<file path="src/rtl/ofdm_qam_mapper.sv">
// ofdm_qam_mapper
// Splits an input byte stream into 1/2/4-bit groups (BPSK / QPSK / 16-QAM),
// Gray-maps each group to a signed complex symbol {I[31:16], Q[15:0]} and
// emits exactly SYM_PER_FRAME symbols per OFDM frame.
//
// Optional build macro: MAPPER_SCRAMBLER_EN
//   When defined, a 7-bit additive scrambler (s = x[6]^x[3]) whitens every
//   mapped bit. It is reseeded to 7'h7F at reset and at every frame start.
//   When undefined, bits map directly and no scrambler state exists.
//
// Handshake rules (both ports):
//   A transfer happens on a rising edge where valid and ready are both high.
//   A source holds its payload stable while valid is high and ready is low.
//   ready_out is combinational, equals (bits_left == 0) and never looks at
//   valid_in. valid_out never drops without a transfer.

module ofdm_qam_mapper #(
  parameter int SYM_PER_FRAME = 62,
  parameter int AMP_BPSK      = 16384,
  parameter int AMP_QPSK      = 11585,
  parameter int D_QAM16       = 5181
) (
  input  logic        clk,
  input  logic        rst_n,
  input  logic [1:0]  mode,
  input  logic [7:0]  data_in,
  input  logic        valid_in,
  output logic        ready_out,
  output logic [31:0] data_out,
  output logic        valid_out,
  input  logic        ready_in,
  output logic        frame_start,
  output logic [5:0]  sym_cnt
);

  // Constellation levels, all 16-bit two's complement, fixed at elaboration.
  localparam logic [15:0] BPSK_POS = 16'(AMP_BPSK);
  localparam logic [15:0] BPSK_NEG = 16'(-AMP_BPSK);
  localparam logic [15:0] QPSK_POS = 16'(AMP_QPSK);
  localparam logic [15:0] QPSK_NEG = 16'(-AMP_QPSK);
  localparam logic [15:0] QAM_P1   = 16'(D_QAM16);
  localparam logic [15:0] QAM_N1   = 16'(-D_QAM16);
  localparam logic [15:0] QAM_P3   = 16'(3 * D_QAM16);
  localparam logic [15:0] QAM_N3   = 16'(-3 * D_QAM16);

  localparam logic [5:0]  LAST_IDX = 6'(SYM_PER_FRAME - 1);

  // Mode encodings as stored in the latched mode register.
  localparam logic [1:0]  MODE_BPSK  = 2'b00;
  localparam logic [1:0]  MODE_QPSK  = 2'b01;
  localparam logic [1:0]  MODE_QAM16 = 2'b10;

  logic [7:0] bit_buf;    // unconsumed bits, MSB first
  logic [3:0] bits_left;  // valid bits remaining in bit_buf (0..8)
  logic [1:0] mode_lat;   // modulation for the current frame
  logic [5:0] sym_ptr;    // index the next emitted symbol will carry
  logic [3:0] k;          // bits per symbol for the latched mode
  logic       load;
  logic       emit;
  logic       frame_end;  // the symbol being emitted closes the frame
  logic [3:0] grp;        // top four buffer bits after optional scrambling
  logic [31:0] sym_next;

  // Gray level for one 16-QAM axis: 00->-3D, 01->-D, 11->+D, 10->+3D.
  function automatic logic [15:0] qam_level(input logic [1:0] b);
    logic [15:0] lvl;
    case (b)
      2'b00:   lvl = QAM_N3;
      2'b01:   lvl = QAM_N1;
      2'b11:   lvl = QAM_P1;
      default: lvl = QAM_P3;
    endcase
    return lvl;
  endfunction

  // Bits per symbol follow the latched mode, never the live mode input.
  always_comb begin
    case (mode_lat)
      MODE_BPSK:  k = 4'd1;
      MODE_QAM16: k = 4'd4;
      default:    k = 4'd2;
    endcase
  end

  // Handshake decode; load and emit are mutually exclusive because load
  // needs an empty buffer and emit needs at least one bit.
  always_comb begin
    ready_out = (bits_left == 4'd0);
    load      = valid_in && ready_out;
    emit      = (!valid_out || ready_in) && (bits_left >= k);
    frame_end = (sym_ptr == LAST_IDX);
  end

`ifdef MAPPER_SCRAMBLER_EN
  logic [6:0] scr_x;
  logic [6:0] scr_x_next;
  logic [6:0] scr_step [0:4];
  logic [3:0] scr_bits;

  // Run the scrambler four steps ahead; only the first k steps are used.
  always_comb begin
    scr_step[0] = scr_x;
    scr_bits    = 4'd0;
    for (int i = 0; i < 4; i++) begin
      scr_bits[3-i]  = scr_step[i][6] ^ scr_step[i][3];
      scr_step[i+1]  = {scr_step[i][5:0], scr_bits[3-i]};
    end
    grp = bit_buf[7:4] ^ scr_bits;
    case (k)
      4'd1:    scr_x_next = scr_step[1];
      4'd4:    scr_x_next = scr_step[4];
      default: scr_x_next = scr_step[2];
    endcase
  end

  // Scrambler advances only on mapped bits; reseeds when a frame closes.
  always_ff @(posedge clk or negedge rst_n) begin
    if (!rst_n) begin
      scr_x <= 7'h7F;
    end else if (emit) begin
      scr_x <= frame_end ? 7'h7F : scr_x_next;
    end
  end
`else
  // Without scrambling the group is simply the top of the buffer.
  always_comb begin
    grp = bit_buf[7:4];
  end
`endif

  // Map the leading group to {I, Q}; bit 0 maps to +, bit 1 maps to -.
  always_comb begin
    case (mode_lat)
      MODE_BPSK:  sym_next = {(grp[3] ? BPSK_NEG : BPSK_POS), 16'd0};
      MODE_QAM16: sym_next = {qam_level(grp[3:2]), qam_level(grp[1:0])};
      default:    sym_next = {(grp[3] ? QPSK_NEG : QPSK_POS),
                              (grp[2] ? QPSK_NEG : QPSK_POS)};
    endcase
  end

  // Bit buffer, frame pointer and mode latch.
  always_ff @(posedge clk or negedge rst_n) begin
    if (!rst_n) begin
      bit_buf   <= 8'd0;
      bits_left <= 4'd0;
      mode_lat  <= MODE_QPSK;
      sym_ptr   <= 6'd0;
    end else if (load) begin
      bit_buf   <= data_in;
      bits_left <= 4'd8;
      // Mode is captured only by the byte that opens a frame; reserved
      // encoding 11 behaves as QPSK.
      if (sym_ptr == 6'd0) begin
        mode_lat <= (mode == 2'b11) ? MODE_QPSK : mode;
      end
    end else if (emit) begin
      bit_buf <= bit_buf << k;
      if (frame_end) begin
        // Residual bits are dropped so every frame starts byte-aligned.
        sym_ptr   <= 6'd0;
        bits_left <= 4'd0;
      end else begin
        sym_ptr   <= sym_ptr + 6'd1;
        bits_left <= bits_left - k;
      end
    end
  end

  // Output register: load a new symbol on emit, drop valid once drained.
  always_ff @(posedge clk or negedge rst_n) begin
    if (!rst_n) begin
      data_out    <= 32'd0;
      valid_out   <= 1'b0;
      frame_start <= 1'b0;
      sym_cnt     <= 6'd0;
    end else if (emit) begin
      data_out    <= sym_next;
      valid_out   <= 1'b1;
      frame_start <= (sym_ptr == 6'd0);
      sym_cnt     <= sym_ptr;
    end else if (valid_out && ready_in) begin
      valid_out   <= 1'b0;
    end
  end

endmodule
</file>
<file path="config.mk">
export PLATFORM = asap7
export DESIGN_NAME = ofdm_qam_mapper
export DESIGN_NICKNAME = d
export VERILOG_FILES = /design/src/rtl/ofdm_qam_mapper.sv
export SDC_FILE = /design/constraint.sdc
export NUM_CORES = 1
export LEC_CHECK = 0
export BUFFER_PORTS_ARGS = -buffer_cell BUFx4_ASAP7_75t_R
export CAP_MARGIN = 10
export CELL_PAD_IN_SITES_DETAIL_PLACEMENT = 1
export CELL_PAD_IN_SITES_GLOBAL_PLACEMENT = 2
export CORE_MARGIN = 1
export CORE_UTILIZATION = 41
export CORNER = BC
export CTS_BUF_LIST = BUFx2_ASAP7_75t_R BUFx4_ASAP7_75t_R BUFx8_ASAP7_75t_R
export CTS_CLUSTER_SIZE = 10
export DETAILED_ROUTE_END_ITERATION = 7
export PLACE_DENSITY_LB_ADDON = 0.25
export SETUP_SLACK_MARGIN = 20.0
export SLEW_MARGIN = 20
export SYNTH_ARGS = -nofsm -noshare
export SYNTH_HDL_FRONTEND = slang
export SYNTH_SLANG_ARGS = --single-unit
</file>
<file path="constraint.sdc">
# times in ps, capacitances in fF
create_clock -name clk -period 585 [get_ports clk]
set_input_delay 117 -clock clk [delete_from_list [all_inputs] [get_ports clk]]
set_output_delay 117 -clock clk [all_outputs]
set_load 0.5 [all_outputs]
</file>
==> results.txt, run 1 <==
----------------------------------------------------
[Routing]
  Via count of the routed design ... 2464
  Count of unresolved DRC violations after routing ... 0
  Routed wire length per instance ... 1.75 um
  Detailed-router iteration count before antenna repair ... 3
  Drt via density ... 6.18
  Starting DRC count in detailed routing ... 84
  Total Routed Length ... 697 um
  Post-detailed-route count of antenna-violating nets ... 0

[Die]
  Area of the die ... 131 um^2
  Placeable core area ... 86.3 um^2
  Height of the die ... 11.5 um
  I/O Pins ... 55
  Number of rows created at floorplan ... 34
  Starting Density ... 0.425
  Die width ... 11.5 um

[Hold path]
  Class of the tightest hold or removal check ... flop to flop
  Instance count along the most critical hold path ... 1
  Beginning of the worst hold path ... data_out[28]$_DFFE_PN0P_
  Sink of the worst hold path ... data_out[28]$_DFFE_PN0P_

[Place]
  Estimated wirelength of the detail-placed design ... 508 um
  Final weighted congestion in routability-driven placement ... 0.508
  Pre-CTS worst setup slack ... 244 ps
  Number of port buffers ... 54

[Final layout]
  Relative area change from synthesis to final layout ... 19.7%
  Number of diodes added for antenna fixing ... 0
  Share of cells above drive strength 1 ... 0.326
  Net count, final ... 346

[Global routing]
  Vias in the first global route ... 2398
  Largest net degree at the start of global routing ... 46
  Global-route wire length before repair ... 1180 um
  Total routing usage reported by global routing ... 0.0671
  Grt ovf ... 0

[Timing]
  Maximum achievable frequency ... 3070 MHz
  Count of final setup violators ... 0
  Least-Margin Pin Slew ... 214 ps
  Post-route minimum period ... 326 ps
  Final hold violations ... 0
  Setup TNS after final layout ... 0 ps
  Remaining max-slew budget at the tightest pin ... 0.330
  Final worst clock skew ... 3.72 ps
  Fin crit share ... 0.557
  RSZ-0062 raised after global routing ... no
  Final Worst Setup Slack ... 259 ps
  Number of max-slew violations in the final report ... 0

[Critical path]
  Largest stage delay, worst path ... 93 ps
  Cell count of the worst reg-to-reg path ... 5
  Element type at the critical path end ... flop
  Critical-path cell list ... INVx5 > OA21x2 > OAI21x1 > OA211x2 > AOI21x1
  R2R Path End ... data_out[3]$_DFFE_PN0P_
  Number of buffer and inverter stages on the critical path ... 1
  Worst setup SP type ... flop
  Critical Setup Path Class ... flop to flop
  Crit path max-delay family ... compound AO/OA/AOI/OAI gates
  Slowest cell on crit path ... DFFASRHQNx1
  Largest fanout of any net on the critical path ... 38
  Critical path required time ... 612 ps
  Register-to-register path setup slack ... 259 ps
  Arrival @ worst endpoint ... 353 ps
  Reg-to-reg startpoint ... mode_lat[0]$_DFFE_PN1P_

[Synthesis]
  Compound-gate portion of the synthesized area ... 0.232
  Post-Syn Instances ... 257
  Share of the synthesized netlist area taken by xor and xnor gates ... 0.0263
  Simple-gate share of the synthesized area ... 0.143
  Most numerous cell types in the synthesized netlist ... 45 x DFFASRHQNx1, 39 x INVx1, 21 x BUFx2
  Adder-cell share of the synthesized area ... 0.00557
  Syn Std Cell Area ... 36.6 um^2
  Sequential-to-total area share from yosys stat ... 0.466
  Flip-flop cell with the highest count after synthesis ... DFFASRHQNx1
  Dominant combinational cell family by area after synthesis ... compound AO/OA/AOI/OAI gates
  Syn. warnings ... 1
  Fraction of synthesized cell area taken by the top area cell type ... 0.466
  Synth unique cells ... 32
  Synth async-reset ratio ... 1.00
  Cell types occupying the most area after synthesis ... DFFASRHQNx1 47%, INVx1 4.7%, AOI21x1 4.5%
  Avg Inst Size Synth ... 0.143 um^2
  Post-synthesis sequential element count ... 45
  Cell type with the largest total area after synthesis ... DFFASRHQNx1
  Most frequent cell after synthesis ... DFFASRHQNx1

[Clocking]
  Post-CTS setup repair buffer count ... 0
  Post_cts resized ... 0
  CTS clock-pin slew for the worst setup and hold paths ... 30 ps
  Hold-fix buffers at CTS ... 0
  Clk sinks ... 45
  Clock tree from TritonCTS ... done
  Number of CTS-inserted buffers ... 5
  Number of buffers on the longest clock path ... 2
  Worst skew pair latency ... 40 ps
  Count of H-tree levels built during CTS ... 2
  Clock root cell ... BUFx2

[Power and ir drop]
  Power density over cell area ... 14900 nW/um^2
  Peak supply drop ... 0.00335 V
  Leakage dissipation ... 0.0217 uW

[Run]
  Max-cap violations ... 0

[Run status]
  Outcome ... completed

----------------------------------------------------
==> worst max path at each step <==
stage | start | end | slack (ps) | cells past startpoint
after floorplan | ready_in | sym_ptr[0]$_DFFE_PN0P_ | 348 | 6
after detailed placement | ready_in | bit_buf[0]$_DFFE_PN0P_ | 244 | 6
after CTS | mode_lat[0]$_DFFE_PN1P_ | data_out[19]$_DFFE_PN0P_ | 263 | 5
after global placement | ready_in | bit_buf[0]$_DFFE_PN0P_ | 246 | 6
after global routing | mode_lat[0]$_DFFE_PN1P_ | data_out[19]$_DFFE_PN0P_ | 250 | 5
final | mode_lat[0]$_DFFE_PN1P_ | data_out[3]$_DFFE_PN0P_ | 259 | 5
==> power by group <==
group / switching (uW) / internal, uW / leakage, uW
Combinational: 157 / 202 / 0.0161
Clock: 37.5 / 13.3 / 0.000299
Sequential: 58.0 / 186 / 0.00525
==> registers in the layout, summed over array words and instances, names as in the netlist <==
name,cells
bit_buf,8
frame_start,1
sym_cnt,6
bits_left,4
valid_out,1
mode_lat,2
data_out,17
sym_ptr,6
==> cell usage in the layout, fill, tap and decap left out, types with 9 or more instances in the layout <==
cell / n
OA211x2: 12
NAND2x1: 15
DFFASRHQNx1: 45
AND3x1: 9
AO21x1: 14
TIEHIx1: 45
AOI21x1: 14
INVx1: 39
OA21x2: 12
BUFx4: 54
==> layer usage <==
layer  wire [um]  global-route usage
M7             0                   0
M6             0                   0
M5            23              0.0193
M4            44              0.0198
M3           340               0.130
M2           288               0.159
==> kinds of logic after synthesis <==
logic type               count (synthesis)
buffers and inverters                   73
AND/OR/NAND/NOR                         57
other                                    1
flip-flops                              45
adder cells (fa/ha/maj)                  1
XOR/XNOR                                 6
AO/OA/AOI/OAI                           74
==> cell type report <==
| cell class | count | area, um^2 |
|---|---|---|
| sequential | 45 | 17.1 |
| multi-input combinational | 138 | 14.9 |
| tap | 68 | 1.98 |
| clock inverter | 2 | 0.131 |
| clock buffer | 5 | 0.365 |
| tie | 45 | 1.97 |
| timing repair buffer | 54 | 5.51 |
| fill | 625 | 42.4 |
| inverter | 42 | 1.92 |
==> through the flow <==
step / utilization / instance area [um^2] / hold WS [ps] / instances / power [uW]
3_5_place_dp: 0.503 / 43.3 / 39.1 / 392 / 611
6_report: 0.508 / 43.8 / 39.2 / 399 / 655
4_1_cts: 0.508 / 43.8 / 39.7 / 399 / 660
5_1_grt: 0.508 / 43.8 / 41.1 / 399 / 684
2_1_floorplan: - / 38.5 / 36.9 / 301 / 535
3_3_place_gp: 0.503 / 43.3 / 38.7 / 392 / 606
Note: power is estimated with default switching activity, not from simulation.
==> run 2, diff against run 1 <==
Settings changed: CORE_UTILIZATION 41 to 38.
Clock period 585 ps to 340 ps, I/O delays scaled along.
==> results.txt, run 2 (synthesis gave the netlist of run 1 again) <==
----------------------------------------------------
[Die]
  I/O Pins ... 55 (unchanged)
  Placeable core area ... 95.0 um^2 (+10%)
  Height of the die ... 11.8 um (+3.2%)
  Die width ... 11.8 um (+3.2%)
  Number of rows created at floorplan ... 36 (+5.9%)
  Area of the die ... 140 um^2 (+6.5%)
  Starting Density ... 0.386 (-0.0391)

[Timing]
  Maximum achievable frequency ... 3800 MHz (+24%)
  Post-route minimum period ... 263 ps (-63.0 ps)
  Fin crit share ... 0.774 (+0.217)
  Remaining max-slew budget at the tightest pin ... 0.524 (+0.194)
  Setup TNS after final layout ... 0 ps (unchanged)
  Final hold violations ... 0 (unchanged)
  Number of max-slew violations in the final report ... 0 (unchanged)
  RSZ-0062 raised after global routing ... no
  Count of final setup violators ... 0 (unchanged)
  Final Worst Setup Slack ... 76.8 ps (-182 ps)
  Least-Margin Pin Slew ... 152 ps (-62.2 ps)
  Final worst clock skew ... 5.56 ps (+1.84 ps)

[Routing]
  Total length of routed M3 wires ... 338 um (-0.59%)
  Drt via density ... 5.97 (-3.3%)
  Total Routed Length ... 695 um (-0.29%)
  Post-detailed-route count of antenna-violating nets ... 0 (unchanged)
  Via count of the routed design ... 2431 (-1.3%)
  Detailed-router iteration count before antenna repair ... 4 (+1)
  Routed length on M2 ... 269 um (-6.6%)
  Count of unresolved DRC violations after routing ... 0 (unchanged)
  WL M4 ... 58 um (+32%)
  Starting DRC count in detailed routing ... 56 (-33%)
  Routed wire length per instance ... 1.71 um (-2.2%)

[Global routing]
  M3 track utilization from global routing ... 0.129 (-0.00100)
  M4 usage in global routing ... 0.0230 (+0.00313)
  Busiest grt layer ... M2
  Vias in the first global route ... 2411 (+0.54%)
  Global-route wire length before repair ... 1150 um (-1.8%)
  GRT M2 Usage ... 0.141 (-0.0185)
  Grt ovf ... 0 (unchanged)
  Total routing usage reported by global routing ... 0.0640 (-0.00308)
  Largest net degree at the start of global routing ... 46 (unchanged)

[Critical path]
  Cell count of the worst reg-to-reg path ... 6 (+1)
  Critical path required time ... 369 ps (-243 ps)
  Register-to-register path setup slack ... 77 ps (-182 ps)
  Critical Setup Path Class ... flop to flop
  Arrival @ worst endpoint ... 293 ps (-61 ps)
  Largest fanout of any net on the critical path ... 28 (-26%)
  Worst setup SP type ... flop
  Element type at the critical path end ... flop

[Clocking]
  Hold-fix buffers at CTS ... 0 (unchanged)
  CTS clock-pin slew for the worst setup and hold paths ... 33 ps (+3 ps)
  Clk sinks ... 45 (unchanged)
  Number of CTS-inserted buffers ... 5 (unchanged)
  Count of H-tree levels built during CTS ... 2 (unchanged)
  Post_cts resized ... 0 (unchanged)
  Clock root cell ... BUFx2
  Clock tree from TritonCTS ... done
  Number of buffers on the longest clock path ... 2 (unchanged)
  Worst skew pair latency ... 43 ps (+2 ps)
  Post-CTS setup repair buffer count ... 0 (unchanged)

[Place]
  Dpl cells ... 399 (+1.8%)
  Estimated wirelength of the detail-placed design ... 521 um (+2.6%)
  Pre-CTS worst setup slack ... 73.4 ps (-170 ps)
  Cell area reported after detailed placement ... 43.7 um^2 (+0.87%)
  Number of port buffers ... 54 (unchanged)
  Final weighted congestion in routability-driven placement ... 0.517 (+1.8%)

[Final layout]
  Number of diodes added for antenna fixing ... 0 (unchanged)
  Register with the most flip-flops ... data_out
  Number of cells in the finished layout apart from fillers ... 407 (+2.0%)
  Net count, final ... 349 (+0.87%)
  Flip-flop count of the largest register after layout ... 17 (unchanged)
  Share of cells above drive strength 1 ... 0.334 (+0.00804)
  Most common cell after layout, fill and taps aside ... BUFx4
  Layout Cell Area excl Fill ... 44.4 um^2 (+1.3%)
  Post-Route Utilization ... 0.468 (-0.0407)
  Commonest non-fill, non-tap cells in the layout ... 54 x BUFx4, 45 x DFFASRHQNx1, 45 x TIEHIx1
  Relative area change from synthesis to final layout ... 21.3%
  Filler instances ... 630 (+0.80%)
  Registers with the most flip-flops ... data_out x17, bit_buf x8

[Power and ir drop]
  Power density over cell area ... 25800 nW/um^2 (+73%)
  Peak supply drop ... 0.00504 V (+50%)
  Leakage dissipation ... 0.0221 uW (+1.9%)

[Run status]
  Outcome ... completed

[Hold path]
  Class of the tightest hold or removal check ... input port to asynchronous set/reset pin

[Run]
  Max-cap violations ... 0 (unchanged)

----------------------------------------------------
## run 2: worst paths after layout
kind	startpoint	end
worst max-delay path	mode_lat[1]$_DFFE_PN0P_	frame_start$_DFFE_PN0P_
worst min-delay path	rst_n	data_out[7]$_DFFE_PN0P_
worst max register to register	mode_lat[1]$_DFFE_PN0P_	frame_start$_DFFE_PN0P_
worst min register to register	data_out[28]$_DFFE_PN0P_	data_out[28]$_DFFE_PN0P_
max in group asynchronous	rst_n	mode_lat[0]$_DFFE_PN1P_
min in group clk	data_out[28]$_DFFE_PN0P_	data_out[28]$_DFFE_PN0P_
## run 2: area by class of cell
cell class | count | area (um^2) | share of cell area
multi-input combinational | 138 | 14.9 | 0.335
tap | 72 | 2.10 | 0.0473
timing repair buffer | 57 | 5.77 | 0.130
sequential | 45 | 17.1 | 0.384
clock inverter | 2 | 0.160 | 0.00361
inverter | 42 | 1.92 | 0.0433
tie | 45 | 1.97 | 0.0443
clock buffer | 6 | 0.539 | 0.0121
## run 2: metal layers
metal	part of all wire	vias to the layer above
M7	0	-
M5	0.040	0
M3	0.49	105
M2	0.39	1349
M6	0	0
M4	0.083	34
M1	-	943
## run 2: critical path, stage by stage, from the launching register on
cell and delay (ps):
DFFASRHQNx1 67, INVx2 23, AO21x1 25, OAI21x1 64, BUFx3 39, AND2x2 17, AO21x1 11
## run 2: metrics by stage
stage / power [uW] / hold slack [ps]
2_1_floorplan: 920 / 36.9
3_3_place_gp: 1050 / 38.9
3_5_place_dp: 1050 / 39.0
4_1_cts: 1160 / 37.6
5_1_grt: 1190 / 34.1
6_report: 1140 / 34.3
## run 2: report_power, final
group          switching [uW]  leakage, uW  internal (uW)  total [uW]
clock                    69.0     0.000484           37.1         106
combinational             278       0.0163            346         624
sequential               94.0      0.00525            321         415
==> run 3, diff against run 2 <==
Settings changed: ABC_AREA from default to 1, CORE_UTILIZATION 38 to 35.
Clock period 340 ps to 241 ps, I/O delays scaled along.
==> results.txt, run 3 <==
----------------------------------------------------
[Run status]
  Outcome ... completed

[Routing]
  Detailed-router iteration count before antenna repair ... 3 (-1)
  Post-detailed-route count of antenna-violating nets ... 0 (unchanged)
  Via count of the routed design ... 2717 (+12%)
  Routed length on M2 ... 327 um (+22%)
  Count of unresolved DRC violations after routing ... 0 (unchanged)
  Starting DRC count in detailed routing ... 29 (-48%)
  Routed wire length per instance ... 1.60 um (-6.1%)
  Total Routed Length ... 784 um (+13%)
  Total length of routed M3 wires ... 384 um (+14%)
  Drt via density ... 5.56 (-7.0%)
  WL M4 ... 44 um (-24%)

[Critical path]
  Critical Setup Path Class ... flop to flop
  Element type at the critical path end ... flop
  Largest fanout of any net on the critical path ... 6 (-79%)
  Arrival @ worst endpoint ... 243 ps (-49 ps)
  Register-to-register path setup slack ... 29 ps (-48 ps)
  Worst setup SP type ... flop
  Reg-to-reg startpoint ... mode_lat[1]$_DFFE_PN0P_
  Critical path required time ... 273 ps (-97 ps)
  Source of the critical timing path ... mode_lat[1]$_DFFE_PN0P_

[Final layout]
  Number of cells in the finished layout apart from fillers ... 489 (+20%)
  Filler instances ... 787 (+25%)
  Commonest non-fill, non-tap cells in the layout ... 60 x NAND2x1, 59 x BUFx4, 50 x INVx1
  Registers with the most flip-flops ... data_out x17, bit_buf x8
  Flip-flop count of the largest register after layout ... 17 (unchanged)
  Most common cell after layout, fill and taps aside ... NAND2x1
  Number of diodes added for antenna fixing ... 0 (unchanged)
  Net count, final ... 423 (+21%)
  Share of cells above drive strength 1 ... 0.227 (-0.107)
  Register with the most flip-flops ... data_out
  Relative area change from synthesis to final layout ... 22.1%

[Global routing]
  Largest net degree at the start of global routing ... 46 (unchanged)
  Global-route wire length before repair ... 1300 um (+13%)
  Grt ovf ... 0 (unchanged)
  Vias in the first global route ... 2723 (+13%)
  Total routing usage reported by global routing ... 0.0596 (-0.00439)

[Synthesis]
  Avg Inst Size Synth ... 0.133 um^2 (-6.4%)
  Most frequent cell after synthesis ... NAND2x1
  Syn. warnings ... 1 (unchanged)
  Most numerous cell types in the synthesized netlist ... 61 x NAND2x1, 50 x INVx1, 47 x OAI21x1
  Post-Syn Instances ... 322 (+25%)
  Fraction of synthesized cell area taken by the top area cell type ... 0.397 (-0.0688)
  Flip-flop cell with the highest count after synthesis ... DFFASRHQNx1
  Syn Std Cell Area ... 43.0 um^2 (+17%)
  Cell type with the largest total area after synthesis ... DFFASRHQNx1
  Synth unique cells ... 29 (-9.4%)
  Cell types occupying the most area after synthesis ... DFFASRHQNx1 40%, OAI21x1 13%, NAND2x1 12%
  Post-synthesis sequential element count ... 45 (unchanged)
  Sequential-to-total area share from yosys stat ... 0.397 (-0.0688)
  Synth async-reset ratio ... 1.00 (unchanged)

[Timing]
  Remaining max-slew budget at the tightest pin ... 0.659 (+0.134)
  Post-route minimum period ... 212 ps (-51.3 ps)
  Final worst clock skew ... 3.83 ps (-1.73 ps)
  Final hold violations ... 0 (unchanged)
  Count of final setup violators ... 0 (unchanged)
  Fin crit share ... 0.879 (+0.105)
  Setup TNS after final layout ... 0 ps (unchanged)
  RSZ-0062 raised after global routing ... no
  Least-Margin Pin Slew ... 109 ps (-43.0 ps)
  Maximum achievable frequency ... 4720 MHz (+24%)
  Final Worst Setup Slack ... 29.2 ps (-47.7 ps)
  Number of max-slew violations in the final report ... 0 (unchanged)

[Die]
  Die width ... 13.1 um (+11%)
  Height of the die ... 13.1 um (+11%)
  Starting Density ... 0.361 (-0.0244)
  I/O Pins ... 55 (unchanged)
  Placeable core area ... 119 um^2 (+25%)
  Number of rows created at floorplan ... 40 (+11%)
  Area of the die ... 171 um^2 (+22%)

[Clocking]
  Worst skew pair latency ... 44 ps (+2 ps)
  Hold-fix buffers at CTS ... 0 (unchanged)
  Number of buffers on the longest clock path ... 2 (unchanged)
  Clock tree from TritonCTS ... done
  Post_cts resized ... 0 (unchanged)
  Clock root cell ... BUFx4
  Clk sinks ... 45 (unchanged)
  Number of CTS-inserted buffers ... 5 (unchanged)
  CTS clock-pin slew for the worst setup and hold paths ... 22 ps (-10 ps)
  Count of H-tree levels built during CTS ... 2 (unchanged)

[Place]
  Number of port buffers ... 54 (unchanged)
  Pre-CTS worst setup slack ... 10.0 ps (-63.4 ps)
  Estimated wirelength of the detail-placed design ... 603 um (+16%)
  Dpl cells ... 477 (+20%)
  Final weighted congestion in routability-driven placement ... 0.514 (-0.54%)

[Power and ir drop]
  Leakage dissipation ... 0.0277 uW (+25%)
  Power, Total ... 1930 uW (+68%)
  Power density over cell area ... 36700 nW/um^2 (+43%)
  Peak supply drop ... 0.0107 V (+110%)

[Run]
  Max-cap violations ... 0 (unchanged)

[Hold path]
  Class of the tightest hold or removal check ... input port to asynchronous set/reset pin

----------------------------------------------------
## run 3: cell types whose count changed after synthesis, sizes merged, moves of 10 or more
cell,delta
NAND2,+48
OAI21,+40
NOR2,+20
NAND3,+13
OA21,-12
OA211,-12
INV,+10
## run 3: stage by stage
step                      hold slack [ps]  cell area (um^2)  utilization
after floorplan                      22.4              45.0            -
after global placement               38.2              51.3        0.431
after detailed placement             38.3              51.3        0.431
after CTS                            15.1              52.3        0.439
after global routing                 13.1              52.5        0.441
final                                13.2              52.5        0.441
## run 3: final cells by class
cell class,instances,area [um^2],area share
tie,45,1.97,0.0375
tap,80,2.33,0.0445
sequential,45,17.1,0.325
clock buffer,5,0.510,0.00973
clock inverter,3,0.262,0.00500
multi-input combinational,194,21.0,0.401
timing repair buffer,65,7.00,0.133
inverter,52,2.32,0.0442
## run 3: timing repair
action                                  CTS  global route
endpoints found under the setup margin   20            26
cloned                                    0             0
setup buffers                             2             2
endpoints found under the hold margin     0             0
pin swaps                                 0             0
## run 3: path summary, 6_finish.rpt
check,end,cells after the start
max in group asynchronous,mode_lat[0]$_DFFE_PN1P_,1
min,valid_out$_DFFE_PN0P_,1
min in group clk,bit_buf[0]$_DFFE_PN0P_,3
min reg2reg,data_out[10]$_DFFE_PN0P_,1
max,bits_left[1]$_DFFE_PN0P_,8
max reg2reg,bits_left[1]$_DFFE_PN0P_,8
## run 3: cell families (layout without fill, tap and decap cells)
logic type               count (synthesis)  in the layout  share of synthesized area
adder cells (fa/ha/maj)                  1              1                    0.00475
AND/OR/NAND/NOR                        114            114                      0.263
buffers and inverters                   82            125                      0.114
other                                    1             45                    0.00102
flip-flops                              45             45                      0.397
XOR/XNOR                                 9              9                     0.0336
AO/OA/AOI/OAI                           70             70                      0.187
## run 3: power by group
group          switching [uW]  internal, uW  total, uW  leakage [uW]
clock network             104          58.5        162      0.000576
logic                     705           561       1270        0.0222
registers                99.7           399        499       0.00487
## run 3: critical path: stages, from the launching register on
cell and delay, ps:
DFFASRHQNx1 49, BUFx3 19, NAND2x2 17, INVx2 18
NAND2x1 16, FAx1 41, NOR3x1 16, OAI21x1 11
NAND2x1 11
## run 3: metal layers
layer | vias to the layer above | part of all wire | track usage
M1 | 1105 | - | -
M2 | 1496 | 0.42 | 0.138
M3 | 87 | 0.49 | 0.119
M4 | 29 | 0.056 | 0.0162
M5 | 0 | 0.034 | 0.0184
M6 | 0 | 0 | 0
M7 | - | 0 | 0
